===== config.mk =====
export PLATFORM = asap7
export DESIGN_NAME = decoder_nx_seq
export DESIGN_NICKNAME = d
export VERILOG_FILES = /design/src/rtl/decoder_nx_seq.sv
export SDC_FILE = /design/constraint.sdc
export NUM_CORES = 1
export LEC_CHECK = 0
export ABC_CLOCK_PERIOD_IN_PS = 225
export CAP_MARGIN = 0
export CORE_MARGIN = 1.5
export CORE_UTILIZATION = 47
export CORNER = BC
export CTS_CLUSTER_SIZE = 40
export DETAILED_ROUTE_END_ITERATION = 7
export DONT_BUFFER_PORTS = 1
export MAX_ROUTING_LAYER = M5
export PLACE_DENSITY_LB_ADDON = 0.25
export SKIP_CTS_REPAIR_TIMING = 1
export SYNTH_ARGS = -nofsm -noshare
export SYNTH_HDL_FRONTEND = slang
export SYNTH_SLANG_ARGS = --single-unit

===== constraint.sdc =====
# times in ps, capacitances in fF
create_clock -name clk -period 225 [get_ports clk]
set_input_delay 22.5 -clock clk [delete_from_list [all_inputs] [get_ports clk]]
set_output_delay 22.5 -clock clk [all_outputs]
set_load 10 [all_outputs]

===== src/rtl/decoder_nx_seq.sv =====
//==============================================================================
// Module   : decoder_nx_seq
// Brief    : Registered binary-to-one-hot decoder with a valid/ready command
//            port. Direct mode latches one select code and holds it. Scan mode
//            steps through all outputs, holding each for dwell+1 cycles.
// Options  : `define ACTIVE_LOW_OUT_EN -> y is driven active-low (selected bit
//            0, idle all-ones); timing and states are unchanged.
// Revision : 1.0 - initial release
//==============================================================================
`default_nettype none

module decoder_nx_seq #(
   parameter  int SEL_W   = 3,
   parameter  int DWELL_W = 8,
   localparam int OUT_W   = 2**SEL_W
) (
   input  logic               clk,
   input  logic               rst,
   input  logic               in_valid,
   output logic               in_ready,
   input  logic               mode,
   input  logic [SEL_W-1:0]   sel,
   input  logic [DWELL_W-1:0] dwell,
   input  logic               stop,
   output logic [OUT_W-1:0]   y,
   output logic               y_valid,
   output logic [SEL_W-1:0]   active_idx
);

   // XOR mask applied to the active-high one-hot code before it is registered
`ifdef ACTIVE_LOW_OUT_EN
   localparam logic [OUT_W-1:0] C_POL_MASK = {OUT_W{1'b1}};
`else
   localparam logic [OUT_W-1:0] C_POL_MASK = {OUT_W{1'b0}};
`endif
   localparam logic [OUT_W-1:0] C_ONE = {{(OUT_W-1){1'b0}}, 1'b1};

   typedef enum logic [1:0] {
      S_IDLE = 2'd0,
      S_HOLD = 2'd1,
      S_SCAN = 2'd2
   } state_t;

   state_t             r_state,  w_state_n;
   logic [OUT_W-1:0]   r_y,      w_y_n;
   logic               r_valid,  w_valid_n;
   logic [SEL_W-1:0]   r_idx,    w_idx_n;
   logic [DWELL_W-1:0] r_cnt,    w_cnt_n;
   logic [DWELL_W-1:0] r_dwell,  w_dwell_n;
   logic               w_accept;
   logic [SEL_W-1:0]   w_idx_inc;

   // Commands are only taken outside SCAN; scan runs until stop or reset
   assign in_ready   = (r_state != S_SCAN);
   assign w_accept   = in_valid && in_ready;
   assign w_idx_inc  = r_idx + 1'b1;   // wraps OUT_W-1 -> 0 by width

   assign y          = r_y;
   assign y_valid    = r_valid;
   assign active_idx = r_idx;

   // Next-state and next-output logic; defaults hold every register
   always_comb begin
      w_state_n = r_state;
      w_y_n     = r_y;
      w_valid_n = r_valid;
      w_idx_n   = r_idx;
      w_cnt_n   = r_cnt;
      w_dwell_n = r_dwell;

      case (r_state)
         S_IDLE, S_HOLD: begin
            // stop only matters once something is driven; it beats a command
            if (r_state == S_HOLD && stop) begin
               w_state_n = S_IDLE;
               w_y_n     = C_POL_MASK;
               w_valid_n = 1'b0;
            end else if (w_accept) begin
               w_state_n = mode ? S_SCAN : S_HOLD;
               w_y_n     = (C_ONE << sel) ^ C_POL_MASK;
               w_valid_n = 1'b1;
               w_idx_n   = sel;
               if (mode) begin
                  w_cnt_n   = dwell;
                  w_dwell_n = dwell;
               end
            end
         end
         S_SCAN: begin
            if (stop) begin
               w_state_n = S_IDLE;
               w_y_n     = C_POL_MASK;
               w_valid_n = 1'b0;
            end else if (r_cnt != '0) begin
               w_cnt_n = r_cnt - 1'b1;
            end else begin
               w_idx_n = w_idx_inc;
               w_y_n   = (C_ONE << w_idx_inc) ^ C_POL_MASK;
               w_cnt_n = r_dwell;
            end
         end
         default: begin
            w_state_n = S_IDLE;
            w_y_n     = C_POL_MASK;
            w_valid_n = 1'b0;
         end
      endcase
   end

   // State and output registers; reset overrides every input
   always_ff @(posedge clk) begin
      if (rst) begin
         r_state <= S_IDLE;
         r_y     <= C_POL_MASK;
         r_valid <= 1'b0;
         r_idx   <= '0;
         r_cnt   <= '0;
         r_dwell <= '0;
      end else begin
         r_state <= w_state_n;
         r_y     <= w_y_n;
         r_valid <= w_valid_n;
         r_idx   <= w_idx_n;
         r_cnt   <= w_cnt_n;
         r_dwell <= w_dwell_n;
      end
   end

endmodule

`default_nettype wire


==> impl_results.md <==
* Chip height at around 10 um
* Final Max Slew Viols at 0
* Synth top area cells: DFFHQNx1 (35%), OA211x2 (12%), NAND2x1 (9.4%)
* WL M2 at 205 um
* DR pass1 iterations at 4
* Syn nets at 220
* Row cnt at 26
* VDD IR max at 3.98 mV
* Seq pwr share at 39.6%
* Vias in the first global route at 1669
* Max FO, Critical Path at 8
* Most frequent cell after synthesis: DFFHQNx1
* Die width at 10.3 um
* Synth Register Bits at 30
* Initial core utilization at between 40% and 50%
* Largest net degree at the start of global routing at 18
* CTS H-Tree Depth at 2
* Antenna cell count at 0
* Inst Count DP at 254
* Synth Flop Type: DFFHQNx1
* RSZ-0062 raised after global routing: no
* First-pass GRT wire length at 799 um
* XOR/XNOR share of the synthesized area at 0.640%
* Fin crit period at 203 ps
* Arrival @ worst endpoint at 180 ps
* Syn Area/Cell at 0.123 um2
* Total gr overflow at 0
* Routed wire per std cell at 1.83 um
* Post-Synthesis Cells at between 200 and 250
* Unique cell type count in the Yosys netlist at 29
* DR top layer: M5
* Vias at 1898
* Final Core Density at between 50% and 60%
* Mapped Area at 25.0 um2
* GP Congestion at 0.572
* CTS tree: done
* Port Buffers at 0
* Fillers at 270
* TritonCTS Buffers at 5
* Area leader, netlist: DFFHQNx1
* Fmax at 4.93 GHz
* Status: finished clean
* Drt total wl at between 500 and 600 um
* Reg clk slew, reported paths at 23 ps
* Area of the multi-input gates at between 10 and 15 um2
* Net Switching at 184 uW
* Core Region at 50.8 um2
* Combinational share of power at approximately a quarter
* Clock Tree Root: BUFx2
* DRC at 0
* Clock latency on the worst-skew pair at 38 ps
* Clock tree buffer depth at 2
* HP Start: sel[2]
* Setup TNS Final at 0 ps
* Slew HR at 70.3%
* Setup crit start: r_state[1]
* Commonest cells in the netlist: DFFHQNx1 (30), NAND2x1 (27), INVx1 (26)
* Register area at 8.75 um2
* Leakage power at 0.0176 uW
* Post-route ant nets at 0
* P per Cell Area at 21300 mW/mm2
* Non-Filler Instances at 277
* Period utilisation layout at 90.1%
* WL M4 at 56 um
* Ys Warns at 1
* Layout area overhead at 13.2%
* Final setup viols at 0
* Tightest Hold Check Type: in2reg
* Clk sinks at 30
* Endpoint type of the worst setup path: primary output
* Boundary Pins at 29
* Worst reg2reg startpoint: r_state[1]
* Startpoint class of the critical path: flip-flop
* 1st-iter DRT viols at 56
* Routed wl M3 at 218 um
* Sw frac at 30.4%
* Post-synthesis compound-gate area fraction at 31.7%
* Seq/Total Area, Yosys at approximately a third
* Vias/cell at 6.85
* Setup Skew at ~3.5 ps
* Layout Nets at 240
* HPWL after DPL at about 370 um
* Post-synth top area share at a little over a third
* Post-synthesis simple-gate area fraction at 22.6%
* Final hold vios at 0
* Die ar. at ~110 um2
* Adder-cell share of the synthesized area at 0%
* P_int at between 400 and 500 uW
* Clock share of power at about 34%
* Maximum Capacitance Violations at 0
* Main combinational cell family by area after synthesis: compound AO/OA/AOI/OAI gates
* Critical Path RT at just over 200 ps
* Critical setup path kind: reg2out
* Worst-margin pin slew at 95.1 ps
* Total GRT Usage at approximately 7.4%
* Ratio of cells with drive above 1 in the final layout at 37.8%
* FFs w/ async S/R, synth at 0%
==> flip-flops by register name (all words and copies together), names as in the netlist <==
name        flops
r_cnt           8
r_state         2
y               8
active_idx      3
r_dwell         8
y_valid         1
==> power by group through the flow <==
stage	registers [uW]	logic [uW]	clock network [uW]
global route	240	168	211
global placement	247	152	0
finish	239	161	204
detailed placement	247	153	0
floorplan	245	149	0
CTS	239	154	206
==> cell families (layout without fill, tap and decap cells) <==
group                  after synthesis  count (layout)
buffers and inverters               39              60
XOR/XNOR                             1               1
flip-flops                          30              30
AO/OA/AOI/OAI                       71              71
AND/OR/NAND/NOR                     63              63
==> per-layer routing <==
layer  vias to the layer above  track usage (%)
M1                         757                -
M2                         983             12.6
M3                         135             9.71
M4                          23             3.35
M5                           0             2.62
M6                           0                -
M7                           -                -
==> critical path: stages (launching register included) <==
cell	delay, ps
DFFHQNx1	55
INVx1	16
AND2x2	24
INVx2	15
BUFx3	28
==> layout by cell type, fill, tap and decap left out, types with 2 or more instances in the layout <==
cell / n
AO21x1: 15
BUFx3: 10
AND3x1: 12
NAND2x1: 27
OR2x2: 2
BUFx2: 20
NOR2x1: 8
AO221x1: 2
OA21x2: 8
OA211x2: 25
AOI21x1: 3
AO32x1: 10
DFFHQNx1: 30
INVx1: 26
AND2x2: 8
OAI21x1: 4
AND4x1: 2
==> metrics by stage <==
stage	hold slack, ps	cell area (um2)	setup WS [ps]	total power (uW)
after floorplan	29.5	25.0	40.6	394
after global placement	18.5	26.1	30.1	399
after detailed placement	18.5	26.1	27.1	400
after CTS	-25.0	27.3	22.6	599
after global routing	0.321	28.4	14.4	620
final	2.20	28.4	22.3	605
==> final cells by class <==
type / instances / area share, %
clock buffer: 8 / 4.06
inverter: 27 / 4.22
multi-input combinational: 135 / 48.6
sequential: 30 / 30.8
tap: 52 / 5.35
timing repair buffer: 25 / 6.94
==> final timing paths <==
check	to	slack (ps)	depth (start not counted)
worst max register to register	r_cnt[5]	27	7
worst min register to register	r_cnt[3]	50	2
worst min-delay path	active_idx[2]	2	2
worst max-delay path	in_ready	22	4
Note: power is estimated with default switching activity, not from simulation.
